**src/rtl/alu_issue_stage.sv**
```systemverilog
// ALU issue stage: decodes the ALU operation, holds it in the ID/EX register
// and forwards EX/MEM and MEM/WB results into the operands.
module alu_issue_stage #(
  parameter int unsigned XLEN = 32
) (
  input  logic            clk,
  input  logic            reset,
  input  logic            id_valid,
  input  logic [1:0]      id_alu_op,
  input  logic [2:0]      id_funct3,
  input  logic            id_funct7_5,
  input  logic [XLEN-1:0] id_rd1,
  input  logic [XLEN-1:0] id_rd2,
  input  logic [XLEN-1:0] id_imm,
  input  logic            id_alu_src,
  input  logic [4:0]      id_rs1,
  input  logic [4:0]      id_rs2,
  input  logic [4:0]      id_rd,
  input  logic            stall,
  input  logic            flush,
  input  logic            exm_wr,
  input  logic [4:0]      exm_rd,
  input  logic [XLEN-1:0] exm_res,
  input  logic            wb_wr,
  input  logic [4:0]      wb_rd,
  input  logic [XLEN-1:0] wb_res,
  output logic            ex_valid,
  output logic [3:0]      ex_sel,
  output logic [XLEN-1:0] ex_opa,
  output logic [XLEN-1:0] ex_opb,
  output logic [4:0]      ex_rd,
  output logic            ex_illegal
);

  localparam int unsigned SELW = 4;
  localparam int unsigned REGW = 5;

  localparam logic [SELW-1:0] SEL_AND = 4'b0000;
  localparam logic [SELW-1:0] SEL_OR  = 4'b0001;
  localparam logic [SELW-1:0] SEL_ADD = 4'b0010;
  localparam logic [SELW-1:0] SEL_SUB = 4'b0110;

  logic            valid_q,   valid_d;
  logic [SELW-1:0] sel_q,     sel_d;
  logic [XLEN-1:0] rd1_q,     rd1_d;
  logic [XLEN-1:0] rd2_q,     rd2_d;
  logic [XLEN-1:0] imm_q,     imm_d;
  logic            alu_src_q, alu_src_d;
  logic [REGW-1:0] rs1_q,     rs1_d;
  logic [REGW-1:0] rs2_q,     rs2_d;
  logic [REGW-1:0] rd_q,      rd_d;
  logic            illegal_q, illegal_d;

  logic [SELW-1:0] dec_sel;
  logic            dec_illegal;
  logic [XLEN-1:0] fwd_b;

  // Decode ALU class and function fields into a select code and illegal flag
  always_comb begin
    dec_sel     = SEL_ADD;
    dec_illegal = 1'b0;
    case (id_alu_op)
      2'b00: dec_sel = SEL_ADD;
      2'b01: dec_sel = SEL_SUB;
      default: begin
        case (id_funct3)
          3'b000:  dec_sel = (id_alu_op == 2'b10 && id_funct7_5) ? SEL_SUB : SEL_ADD;
          3'b110:  dec_sel = SEL_OR;
          3'b111:  dec_sel = SEL_AND;
          default: begin
            dec_sel     = SEL_ADD;
            dec_illegal = 1'b1;
          end
        endcase
      end
    endcase
  end

  // Next stage contents: flush beats stall, invalid or flushed slots become bubbles
  always_comb begin
    valid_d   = valid_q;
    sel_d     = sel_q;
    rd1_d     = rd1_q;
    rd2_d     = rd2_q;
    imm_d     = imm_q;
    alu_src_d = alu_src_q;
    rs1_d     = rs1_q;
    rs2_d     = rs2_q;
    rd_d      = rd_q;
    illegal_d = illegal_q;
    if (flush || !stall) begin
      if (flush || !id_valid) begin
        valid_d   = 1'b0;
        sel_d     = SEL_ADD;
        rd1_d     = '0;
        rd2_d     = '0;
        imm_d     = '0;
        alu_src_d = 1'b0;
        rs1_d     = '0;
        rs2_d     = '0;
        rd_d      = '0;
        illegal_d = 1'b0;
      end else begin
        valid_d   = 1'b1;
        sel_d     = dec_sel;
        rd1_d     = id_rd1;
        rd2_d     = id_rd2;
        imm_d     = id_imm;
        alu_src_d = id_alu_src;
        rs1_d     = id_rs1;
        rs2_d     = id_rs2;
        rd_d      = id_rd;
        illegal_d = dec_illegal;
      end
    end
  end

  // Stage register; reset loads the bubble immediately
  always_ff @(posedge clk or posedge reset) begin
    if (reset) begin
      valid_q   <= 1'b0;
      sel_q     <= SEL_ADD;
      rd1_q     <= '0;
      rd2_q     <= '0;
      imm_q     <= '0;
      alu_src_q <= 1'b0;
      rs1_q     <= '0;
      rs2_q     <= '0;
      rd_q      <= '0;
      illegal_q <= 1'b0;
    end else begin
      valid_q   <= valid_d;
      sel_q     <= sel_d;
      rd1_q     <= rd1_d;
      rd2_q     <= rd2_d;
      imm_q     <= imm_d;
      alu_src_q <= alu_src_d;
      rs1_q     <= rs1_d;
      rs2_q     <= rs2_d;
      rd_q      <= rd_d;
      illegal_q <= illegal_d;
    end
  end

  // Operand forwarding from the held sources, EX/MEM first, x0 never forwarded
  always_comb begin
    ex_opa = rd1_q;
    if (exm_wr && exm_rd == rs1_q && rs1_q != '0) begin
      ex_opa = exm_res;
    end else if (wb_wr && wb_rd == rs1_q && rs1_q != '0) begin
      ex_opa = wb_res;
    end
    fwd_b = rd2_q;
    if (exm_wr && exm_rd == rs2_q && rs2_q != '0) begin
      fwd_b = exm_res;
    end else if (wb_wr && wb_rd == rs2_q && rs2_q != '0) begin
      fwd_b = wb_res;
    end
    ex_opb = alu_src_q ? imm_q : fwd_b;
  end

  assign ex_valid   = valid_q;
  assign ex_sel     = sel_q;
  assign ex_rd      = rd_q;
  assign ex_illegal = illegal_q & valid_q;

endmodule

```
**config.mk**
```make
export PLATFORM = ihp-sg13g2
export DESIGN_NAME = alu_issue_stage
export DESIGN_NICKNAME = d
export VERILOG_FILES = /design/src/rtl/alu_issue_stage.sv
export SDC_FILE = /design/constraint.sdc
export NUM_CORES = 1
export LEC_CHECK = 0
export BUFFER_PORTS_ARGS = -buffer_cell sg13g2_buf_2
export CAP_MARGIN = 5
export CORE_ASPECT_RATIO = 0.7
export CORE_UTILIZATION = 50
export CTS_BUF_LIST = sg13g2_buf_4
export CTS_CLUSTER_DIAMETER = 60
export DETAILED_ROUTE_END_ITERATION = 8
export PLACE_DENSITY = 0.88
export SETUP_SLACK_MARGIN = 0.05
export SLEW_MARGIN = 10
export SYNTH_ARGS = -nofsm -noshare
export SYNTH_HDL_FRONTEND = slang
export SYNTH_SLANG_ARGS = --single-unit
```
**constraint.sdc**
```tcl
create_clock -name clk -period 3.5 [get_ports clk]
set_input_delay 0.7 -clock clk [delete_from_list [all_inputs] [get_ports clk]]
set_output_delay 0.7 -clock clk [all_outputs]
set_load 0.1 [all_outputs]
```
==> After elaboration in Yosys (flattened, before gate mapping) <==
Cells that the tools add are included.
{ "word_totals": {"output_inout_bits": 75, "inputBits": 199, "regBits": 118} }
{ "op_classes": {"reduce_logical": 19, "n_mux": 20, "eq_ne": 8, "n_bitwise": 1} }
{ "op_table": {"columns": ["op", "count"], "rows": [
  ["$mux 32", 8],
  ["$eq 5x5->1", 4],
  ["$mux 5", 3],
  ["$reduce_bool 5->1", 2],
  ["$logic_and 1x1->1", 9],
  ["$pmux 3 s3", 1],
  ["$eq 3x3->1 const B", 2],
  ["$pmux 3 s2", 1],
  ["$mux 1", 5],
  ["$mux 4", 1],
  ["$logic_not 3->1", 1],
  ["$mux 3", 1],
  ["$reduce_or 3->1", 1],
  ["$eq 2x1->1 const B", 1],
  ["$eq 2x2->1 const B", 1],
  ["$logic_not 1->1", 2],
  ["$logic_not 2->1", 1],
  ["$logic_or 1x1->1", 2],
  ["$reduce_or 2->1", 1],
  ["$and 1x1->1", 1]
]} }

==> Depth between registers and ports, before layout <==
Gate-level depths: netlist of the first run.
{ "logic_depth": {"word_depth": 6, "depth_mapped": 7, "depth_no_buf": 5} }

==> Worst setup path before layout of the first run <==
OpenSTA, ideal clock, no wires.
{ "synth_path": {"path_type": "input-to-output", "startpoint": "in wb_rd[4]", "endpoint": "out ex_opb[10]", "path_stages": 7, "path_slack_ps": 800, "arrival_ps": 2000, "path_buffers": 2, "path_cell_list": "xnor2_1 nand4_1 or4_1 buf_8 buf_8 mux2_1 a21oi_1"} }
{ "synth_between": {"elab_chain_len": 6} }
{ "synth_lines": {"columns": ["element", "line_no", "rtl"], "rows": [
  ["from (decl)", "25", "input logic [4:0] wb_rd,"],
  ["$eq 5x5->1", "156", "end else if (wb_wr && wb_rd == rs2_q && rs2_q != '0) begin"],
  ["$logic_and 1x1->1 (2 in series)", "156", null],
  ["$mux 32", "156", null],
  ["$mux 32", "154", "if (exm_wr && exm_rd == rs2_q && rs2_q != '0) begin"],
  ["$mux 32", "159", "ex_opb = alu_src_q ? imm_q : fwd_b;"],
  ["to (decl)", "30", "output logic [XLEN-1:0] ex_opb,"]
]} }
Every way passes these cells.

==> Worst setup path after layout of the first run <==
{ "layout_path": {"startpoint": "in exm_rd[4]", "endpoint": "out ex_opa[13]"} }
{ "layout_between": {"elab_chain_len": 4} }
{ "layout_lines": {"columns": ["element", "line_no", "rtl"], "rows": [
  ["from (decl)", "22", "input logic [4:0] exm_rd,"],
  ["$eq 5x5->1", "148", "if (exm_wr && exm_rd == rs1_q && rs1_q != '0) begin"],
  ["$logic_and 1x1->1 (2 in series)", "148", null],
  ["$mux 32", "148", null],
  ["to (decl)", "29", "output logic [XLEN-1:0] ex_opa,"]
]} }
Every way passes these cells.

==> summary.md, run 1 <==
| Metric | Value |
|---|---|
| Drt wl/cell | `28.74 um` |
| Nets | `around 1300` |
| Switching power | `696.9 uW` |
| Dpl cell area | `0.01424 mm^2` |
| Post-synthesis simple-gate area fraction | `0.04841` |
| Setup bufs post-CTS | `0` |
| HP Class | `reg -> reg` |
| FF-to-FF Start | `alu_src_q` |
| RSZ-0062 raised after global routing | `false` |
| Setup WS pre-CTS | `615.2 ps` |
| Combinational family with the most area after synthesis | `compound AO/OA/AOI/OAI gates` |
| Worst Setup Start Kind | `primary input` |
| Ratio of final minimum period to clock period | `0.8261` |
| DRC Markers | `0` |
| Ys flop type | `dfrbpq_1` |
| Pwr/cell area | `around 220 mW/mm^2` |
| Rel. slew slack | `0.8465` |
| Leak pwr | `573.3 nW` |
| Status | `finished with violations` |
| Root buf cell | `buf_4` |
| Setup WS post-layout | `608.7 ps` |
| Fraction of layout cells with a size suffix above 1 | `0.3043` |
| Setup total negative slack | `0 ps` |
| Setup CP Type | `in -> out` |
| Resized Gates After CTS | `0` |
| Largest net degree at the start of global routing | `17` |
| Finish-stage setup viols | `0` |
| Number of global-route vias before repair | `6487` |
| Critical path arrival | `2190 ps` |
| Starting DRT DRC Count | `315` |
| Core ar. | `about 0.023 mm^2` |
| Max Cap Violations | `0` |
| # IOs | `approximately 270` |
| CTS tree | `built` |
| Max Buffers Root-to-Sink | `3` |
| CTS clk-pin slew, worst paths | `30 ps` |
| DIE WIDTH | `about 220 um` |
| Remaining antenna violation count | `0` |
| Fin util | `0.6596` |
| Die area | `0.03550 mm^2` |
| Max-fanout violation count | `1` |
| Share of power burned in the clock network | `0.275` |
| Syn_area_per_cell | `16.59 um^2` |
| Die Y | `163.0 um` |
| Setup crit end | `ex_opa[13]` |
| Clock sinks | `between 100 and 150` |
| Placed insts | `about 1000` |
| Xor/xnor share of the synthesized area | `0.02483` |
| Multiplexer share of the synthesized area | `0.1490` |
| N_diodes | `0` |
| Post-Layout Cell Count | `1068` |
| Req. time, crit path | `2800 ps` |
| Initial cell density of the core | `0.5141` |
| Buffers on Ports | `272` |
| Post-synthesis compound-gate area fraction | `0.1579` |
| Post-Syn Nets | `904` |
| Tot Pwr | `between 3 and 4 mW` |
| Fin Clk Skew | `0 ps` |
| Worst Tran Pin Value | `384.8 ps` |
| Launch point of the worst path | `exm_rd[4]` |
| H-tree levels | `5` |
| Cells after synthesis | `705` |
| Synth cell types | `25` |
| Cts hold-fix bufs | `0` |
| CP endpoint kind | `output pin` |
| First-pass GRT wire length | `roughly 46000 um` |
| Final HPWL DP | `approximately 26000 um` |
| CTS buffer count | `between 40 and 50` |
| Power share of the sequential group | `0.584` |
| Row cnt | `33` |
| Violated checks | `fanout limit` |
| Register bit count reported by yosys | `117` |
| Final hold viol count | `0` |
| Gate power share | `0.141` |
| Pint | `roughly 2.5 mW` |
| Hold WS | `287.9 ps` |
| Sequential area share after synthesis | `0.4902` |
| Layout area overhead | `28.31%` |
| Synthesized cell area | `around 0.012 mm^2` |
| FMAX | `between 0.3 and 0.4 GHz` |
| Pins Over Slew Limit | `0` |
| Initial antenna violation count | `0` |
| Worst vdd ir | `0.003027 V` |
| RR Endpoint | `alu_src_q` |
| Final instance area | `~0.015 mm^2` |
| R2R cell count | `2` |
| Tot GR Track Use | `0.1139` |
| Final min period | `2891 ps` |
| DRT Pass-1 Iters | `5` |
| YS warnings | `1` |
| Clk Latency, worst-skew pair | `between 300 and 400 ps` |
| R2R Setup Slk | `between 2000 and 3000 ps` |
| Sw Share | `0.2155` |
| N_taps | `0` |
| Via density | `~5.7` |
| Max FO, Critical Path | `8` |
| Routed WL | `30700 um` |
| Total gr overflow | `0` |
| Via Count | `6083` |
| GPL Wtd Cong | `between 0.6 and 0.7` |
sequential cells by signal (all words and copies together), names as in the netlist:
signal / count
rs1_q: 5
ex_rd: 5
ex_valid: 1
illegal_q: 1
alu_src_q: 1
rd2_q: 32
rd1_q: 32
rs2_q: 5
ex_sel: 3
imm_q: 32
layer usage:
layer   vias up  wire length, um  global-route usage
Metal1     3151                -                   -
Metal2     2796            15300              0.2660
Metal3      136            14810              0.1971
Metal4        0              581                   0
Metal5        -                0                   0
cell usage in the layout (no fill, tap or decap), drive strengths merged:
cell type | Yosys | final
a21o | 1 | 1
a21oi | 33 | 33
a22oi | 113 | 113
and2 | 1 | 1
buf | 50 | 402
dfrbpq | 117 | 117
inv | 181 | 192
mux2 | 96 | 96
nand2 | 6 | 6
nand2b | 33 | 33
nand3 | 1 | 1
nand4 | 6 | 6
nor2 | 1 | 1
nor2b | 2 | 2
nor3 | 3 | 3
nor4 | 4 | 4
o21ai | 34 | 34
or4 | 2 | 2
tielo | 1 | 1
xnor2 | 10 | 10
xor2 | 10 | 10
critical path, stage by stage:
cell and delay [ps]:
buf_2 70, xor2_1 100, nor4_1 170, nand4_1 310
buf_1 230, buf_1 210, mux2_1 180, buf_2 210
worst min-delay path by stage:
| stage | startpoint | endpoint | slack [ps] | depth (start not counted) |
|---|---|---|---|---|
| floorplan | illegal_q | illegal_q | 260 | 2 |
| global route | ex_sel[1] | ex_sel[1] | 300 | 2 |
| global placement | illegal_q | illegal_q | 270 | 2 |
| CTS | ex_sel[0] | ex_sel[0] | 290 | 2 |
| finish | ex_sel[1] | ex_sel[1] | 290 | 2 |
| detailed placement | ex_sel[0] | ex_sel[0] | 280 | 2 |
cells in the mapped netlist (all sizes together) (6+ instances only):
master,n,area share
a21oi,33,0.026
a22oi,113,0.10
buf,50,0.045
dfrbpq,117,0.49
inv,181,0.084
mux2,96,0.15
nand2,6,0.0037
nand2b,33,0.026
nand4,6,0.0056
o21ai,34,0.026
xnor2,10,0.012
xor2,10,0.012
cell families after synthesis:
group,count (synthesis)
compound gates,181
simple gates,59
buf+inv,231
flops,117
other cells,1
mux,96
xor+xnor,20
area by class of cell:
class | instances | area, um^2
Fill cell | 1167 | 7744
Sequential cell | 117 | 5732
Multi-Input combinational cell | 356 | 4449
Timing Repair Buffer | 353 | 3065
Inverter | 181 | 985.2
Clock buffer | 49 | 711.2
Clock inverter | 11 | 59.88
Tie cell | 1 | 7.258
power groups by stage:
stage          Combinational (mW)  Sequential [mW]  Clock (mW)
2_1_floorplan               0.286             1.92           0
3_3_place_gp                0.442             1.90           0
3_5_place_dp                0.453             1.91           0
4_1_cts                     0.454             1.89       0.893
5_1_grt                     0.483             1.89       0.965
6_report                    0.456             1.89       0.890
(Power assumes the default switching activity.)
==> run 2: changes to the inputs <==
--- a/config.mk
+++ b/config.mk
@@ -5,6 +5,7 @@
 export SDC_FILE = /design/constraint.sdc
 export NUM_CORES = 1
 export LEC_CHECK = 0
+export ABC_AREA = 1
 export BUFFER_PORTS_ARGS = -buffer_cell sg13g2_buf_2
 export CAP_MARGIN = 5
 export CORE_ASPECT_RATIO = 0.7
@@ -12,7 +13,7 @@
 export CTS_BUF_LIST = sg13g2_buf_4
 export CTS_CLUSTER_DIAMETER = 60
 export DETAILED_ROUTE_END_ITERATION = 8
-export PLACE_DENSITY = 0.88
+export PLACE_DENSITY = 0.86
 export SETUP_SLACK_MARGIN = 0.05
 export SLEW_MARGIN = 10
 export SYNTH_ARGS = -nofsm -noshare
==> constraint.sdc (replaced) <==
create_clock -name clk -period 2.8 [get_ports clk]
set_input_delay 0.56 -clock clk [delete_from_list [all_inputs] [get_ports clk]]
set_output_delay 0.56 -clock clk [all_outputs]
set_load 0.1 [all_outputs]
==> summary.md, run 2 <==
| Metric | Value |
|---|---|
| Status | `finished with violations` |
| Violated checks | `fanout limit` |
| Initial cell density of the core | `0.5075` |
| Root buf cell | `buf_4` |
| Placed insts | `1383` |
| Largest net degree at the start of global routing | `17` |
| DRT Pass-1 Iters | `4` |
| Max Buffers Root-to-Sink | `3` |
| Biggest regs | `imm_q: 32 flops, rd1_q: 32 flops, rd2_q: 32 flops` |
| Finish-stage setup viols | `0` |
| Max-fanout violation count | `1` |
| Worst-path cell chain | `inv_2 > nand3_1 > nor3_2 > nor2_1 > nand2_1 > buf_1 > buf_1 > nand3_1 > nand2_1 > buf_16` |
| Remaining antenna violation count | `0` |
| N_taps | `0` |
| N_diodes | `0` |
| Drt wl/cell | `about 27 um` |
| Yosys top cell area share | `0.4228` |
| Max incr delay on CP | `roughly 230 ps` |
| RSZ-0062 raised after global routing | `false` |
| Worst vdd ir | `between 0.004 and 0.005 V` |
| Layout area overhead | `39.67%` |
| DIE WIDTH | `roughly 230 um` |
| Metal2 Wirelength | `18720 um` |
| Tot GR Track Use | `0.1283` |
| Worst Tran Pin Value | `537.7 ps` |
| Buffers on Ports | `approximately 270` |
| Fillers | `1232` |
| Max FO, Critical Path | `8` |
| Resized Gates After CTS | `0` |
| HP Class | `reg -> reg` |
| Fin Clk Skew | `0 ps` |
| Rel. slew slack | `0.7856` |
| Setup total negative slack | `0 ps` |
| CTS tree | `built` |
| Pwr/cell area | `223.6 mW/mm^2` |
| DRC Markers | `0` |
| Final hold viol count | `0` |
| Commonest non-fill, non-tap cell in the layout | `nand2_1` |
| Via Count | `7926` |
| Die Y | `between 150 and 200 um` |
| Routed WL | `a little under 40000 um` |
| # IOs | `274` |
| Reg area | `0.005732 mm^2` |
| Max Cap Violations | `0` |
| Final min period | `2536 ps` |
| Nets | `1633` |
| Core ar. | `0.02672 mm^2` |
| Clk Latency, worst-skew pair | `380 ps` |
| Setup CP Type | `reg -> out` |
| Hold WS | `289.8 ps` |
| Final HPWL DP | `between 30000 and 40000 um` |
| Buffers and inverters on the worst path | `4` |
| Row cnt | `36` |
| GPL Wtd Cong | `~0.61` |
| Die area | `0.04005 mm^2` |
| Leak pwr | `671.1 nW` |
| CP endpoint kind | `output pin` |
| Total gr overflow | `0` |
| CTS clk-pin slew, worst paths | `roughly 40 ps` |
| Synth top area cells | `dfrbpq_1 (42%), nand2_1 (16%), nand3_1 (9.0%)` |
| Metal3 wire length | `18790 um` |
| Sequential area share after synthesis | `0.4228` |
| Worst Setup Start Kind | `flip-flop` |
| Commonest non-fill, non-tap cells in the layout | `nand2_1 (294), buf_2 (221), inv_1 (157)` |
| Slowest CP cell | `buf_1` |
| H-tree levels | `5` |
| Starting DRT DRC Count | `512` |
| Number of global-route vias before repair | `about 8300` |
| Clock sinks | `117` |
| Top layer in use | `Metal4` |
| YS warnings | `1` |
| Post-synth top area cell | `dfrbpq_1` |
| Cells after synthesis | `1061` |
| Synth cell types | `27` |
| Routed wl Metal4 | `1202 um` |
| Fraction of layout cells with a size suffix above 1 | `0.2883` |
| Delay-heaviest family, CP | `simple AND/OR/NAND/NOR gates` |
| Area of the multi-input gates | `0.006154 mm^2` |
| Req. time, crit path | `2240 ps` |
| Cts hold-fix bufs | `0` |
| Register bit count reported by yosys | `117` |
| Synthesized cell area | `0.01356 mm^2` |
| Pins Over Slew Limit | `0` |
| Post-Syn Nets | `1260` |
| Syn_area_per_cell | `between 10 and 15 um^2` |
| CTS buffer count | `49` |
| Ys flop type | `dfrbpq_1` |
| Post-Layout Cell Count | `1443` |
| First-pass GRT wire length | `58670 um` |
| Initial antenna violation count | `0` |
| Setup bufs post-CTS | `0` |
| Critical path arrival | `1980 ps` |
| FMAX | `0.3943 GHz` |
| Ratio of final minimum period to clock period | `0.9057` |
| Synth cell count leaders | `nand2_1 (294), inv_1 (147), nand3_1 (135)` |
| Count leader, synth | `nand2_1` |
| Via density | `5.493` |
run 2: routing by layer:
metal | track usage | vias to the layer above
Metal1 | - | 4115
Metal3 | 0.2214 | 218
Metal2 | 0.2991 | 3593
Metal5 | 0 | -
Metal4 | 0.002285 | 0
run 2: path summary, 6_finish.rpt:
path	cells past startpoint	slack, ps	from	end
min in group asynchronous	3	640	reset	ex_sel[2]
min	2	290	imm_q[7]	imm_q[7]
max in group asynchronous	5	1620	reset	imm_q[7]
max	10	260	rs1_q[3]	ex_opa[3]
min reg2reg	2	290	imm_q[7]	imm_q[7]
max reg2reg	2	2250	rs1_q[0]	rs1_q[0]
run 2: report_power, final:
group	switching (mW)	internal [mW]	total, mW
Combinational	0.418	0.304	0.723
Clock	0.503	0.649	1.15
Sequential	0.0257	2.33	2.36
Total	0.947	3.29	4.23
run 2: final cells by class:
cell class,instances,area share
Clock buffer,49,0.03756
Clock inverter,11,0.003162
Inverter,158,0.04753
Multi-Input combinational cell,716,0.3250
Sequential cell,117,0.3027
Tie cell,1,0.0003833
Timing Repair Buffer,391,0.2836
run 2: cells by family (layout without fill, tap and decap cells):
kind of cell	count (synthesis)	after routing	share of synthesized area
simple gates	584	584	0.3605
buf+inv	227	609	0.1227
compound gates	123	123	0.08378
flops	117	117	0.4228
xor+xnor	9	9	0.009636
other cells	1	1	0.0005353
run 2: tightest hold or removal path: cells and delay by family (launching register included):
kind	cells	cell delay [ps]
and+or+nand+nor	1	40
AOI/OAI and AO/OA	1	40
DFF	1	180
run 2: through the flow:
stage	setup slack (ps)	power (mW)	area, um^2	utilization
6_report	264.1	4.234	18940	0.7088
5_1_grt	90.24	4.368	18940	0.7088
4_1_cts	285.6	4.223	18940	0.7088
3_5_place_dp	324.8	3.099	18160	0.6799
3_3_place_gp	323.4	3.085	18160	0.6799
2_1_floorplan	598.9	2.740	13560	-
==> run 3: changes to the inputs <==
--- a/config.mk
+++ b/config.mk
@@ -9,8 +9,8 @@
 export BUFFER_PORTS_ARGS = -buffer_cell sg13g2_buf_2
 export CAP_MARGIN = 5
 export CORE_ASPECT_RATIO = 0.7
-export CORE_UTILIZATION = 50
-export CTS_BUF_LIST = sg13g2_buf_4
+export CORE_UTILIZATION = 48
+export CTS_BUF_LIST = sg13g2_buf_16
 export CTS_CLUSTER_DIAMETER = 60
 export DETAILED_ROUTE_END_ITERATION = 8
 export PLACE_DENSITY = 0.86
==> constraint.sdc (replaced) <==
create_clock -name clk -period 2.2 [get_ports clk]
set_input_delay 0.44 -clock clk [delete_from_list [all_inputs] [get_ports clk]]
set_output_delay 0.44 -clock clk [all_outputs]
set_load 0.1 [all_outputs]
==> summary.md, run 3 (synthesis gave the netlist of run 2 again) <==
| Metric | Value |
|---|---|
| Status | `finished with violations` |
| Violated checks | `fanout limit` |
| Total gr overflow | `0` |
| Via density | `approximately 5.8` |
| Root buf cell | `buf_16` |
| DRC Markers | `0` |
| GPL Wtd Cong | `0.5995` |
| Ratio of final minimum period to clock period | `0.9377` |
| Rel. slew slack | `0.8773` |
| R2R cell count | `4` |
| Max-fanout violation count | `1` |
| Tot GR Track Use | `0.1330` |
| Die Y | `175.6 um` |
| Metal2 Wirelength | `20090 um` |
| Drt wl/cell | `28.83 um` |
| Commonest non-fill, non-tap cell in the layout | `nand2_1` |
| First-pass GRT wire length | `62630 um` |
| Row cnt | `36` |
| RR Endpoint | `alu_src_q` |
| Finish-stage setup viols | `0` |
| Pins Over Slew Limit | `0` |
| Critical path arrival | `1620 ps` |
| Nets | `1659` |
| Fraction of layout cells with a size suffix above 1 | `0.3356` |
| CTS tree | `built` |
| Final HPWL DP | `roughly 32000 um` |
| CTS clk-pin slew, worst paths | `20 ps` |
| Hold WS | `roughly 290 ps` |
| FF-to-FF Start | `alu_src_q` |
| Setup crit end | `ex_opb[19]` |
| Routed wl Metal4 | `2341 um` |
| Commonest non-fill, non-tap cells in the layout | `nand2_1 (259), buf_2 (228), inv_1 (157)` |
| DIE WIDTH | `235.9 um` |
| Setup WS post-layout | `137.1 ps` |
| Buffers on Ports | `approximately 270` |
| Req. time, crit path | `1760 ps` |
| Layout area overhead | `57.40%` |
| Via Count | `8460` |
| CP endpoint kind | `output pin` |
| Launch point of the worst path | `rs2_q[2]` |
| Remaining antenna violation count | `0` |
| Initial cell density of the core | `0.4977` |
| Starting DRT DRC Count | `592` |
| Max Buffers Root-to-Sink | `3` |
| Cts hold-fix bufs | `0` |
| Setup WS pre-CTS | `approximately 35 ps` |
| Delay-heaviest family, CP | `simple AND/OR/NAND/NOR gates` |
| Worst Setup Start Kind | `flip-flop` |
| Die area | `0.04142 mm^2` |
| N_taps | `0` |
| Initial antenna violation count | `0` |
| Buffers and inverters on the worst path | `4` |
| Clock sinks | `117` |
| R2R Setup Slk | `1360 ps` |
| Slowest CP cell | `dfrbpq_2` |
| Core ar. | `0.02724 mm^2` |
| Worst Tran Pin Value | `about 310 ps` |
| Fin Clk Skew | `0 ps` |
| Worst-path cell chain | `nor2_1 > nand2_1 > nor2_2 > nor2_2 > nand2_2 > buf_8 > buf_4 > buf_2 > nand3_1 > nand2_1 > nand2_2 > buf_16` |
| Largest net degree at the start of global routing | `17` |
| Biggest regs | `imm_q: 32 flops, rd1_q: 32 flops, rd2_q: 32 flops` |
| Metal3 wire length | `19840 um` |
| Placed insts | `1407` |
| Worst vdd ir | `0.01075 V` |
| HP Class | `reg -> reg` |
| Setup CP Type | `reg -> out` |
| Setup total negative slack | `0 ps` |
| Max incr delay on CP | `210 ps` |
| Post-Layout Cell Count | `1469` |
| Clk Latency, worst-skew pair | `280 ps` |
| Pwr/cell area | `389.3 mW/mm^2` |
| RSZ-0062 raised after global routing | `true` |
| DRT Pass-1 Iters | `5` |
| Final min period | `2063 ps` |
| Number of global-route vias before repair | `8553` |
| Routed WL | `42350 um` |
| Max FO, Critical Path | `8` |
| CP Depth | `12` |
| Final hold viol count | `0` |
| H-tree levels | `5` |
| Leak pwr | `around 640 nW` |
| CTS buffer count | `49` |
| FMAX | `0.4848 GHz` |
| Max Cap Violations | `0` |
| N_diodes | `0` |
| # IOs | `274` |
[run 3: cell types whose count changed in the layout (fill, tap and decap cells not counted), sizes merged]
| cell | delta |
|---|---|
| buf | +26 |
[run 3: final cells by class]
type | instances | area [um^2]
Multi-Input combinational cell | 716 | 6285
Tie cell | 1 | 7.258
Clock inverter | 11 | 59.88
Inverter | 158 | 899.9
Fill cell | 1040 | 5899
Timing Repair Buffer | 417 | 6124
Sequential cell | 117 | 5741
Clock buffer | 49 | 2223
[run 3: metrics by stage]
stage	power (mW)	cell area, um^2	utilization
after floorplan	3.487	13560	-
after global placement	3.966	18780	0.6896
after detailed placement	3.987	18790	0.6899
after CTS	8.287	21110	0.7751
after global routing	8.487	21340	0.7834
final	8.308	21340	0.7834
[run 3: worst min-delay path by stage]
stage | from | end | slack (ps) | cells after the start
after floorplan | rd1_q[10] | rd1_q[10] | 270 | 2
after global placement | rd1_q[23] | rd1_q[23] | 280 | 2
after CTS | id_funct3[0] | ex_sel[0] | 280 | 2
final | imm_q[25] | imm_q[25] | 290 | 2
after global routing | id_funct3[0] | ex_sel[0] | 270 | 2
after detailed placement | ex_rd[1] | ex_rd[1] | 280 | 2
[run 3: routing by layer]
layer / vias up / GRT usage / part of all wire
Metal5: - / 0 / 0.0017
Metal1: 4182 / - / -
Metal3: 404 / 0.2248 / 0.47
Metal2: 3864 / 0.3101 / 0.47
Metal4: 10 / 0.004922 / 0.055
[run 3: tightest hold or removal path, delay by kind of cell (launching register included)]
kind / cells / cell delay [ps]
DFF: 1 / 170
and+or+nand+nor: 1 / 40
AOI/OAI and AO/OA: 1 / 40
[run 3: report_power, final]
group | internal, mW | switching, mW
Clock | 3.23 | 1.07
Combinational | 0.433 | 0.555
Sequential | 2.98 | 0.0351
Total | 6.65 | 1.66
[run 3: repair_timing]
item / 4_1_cts / 5_1_grt
pin swaps: 1 / 5
endpoints found under the setup margin: 42 / 57
hold endpoints to repair: 0 / 0
setup buffers: 1 / 1
resized for setup: 10 / 62
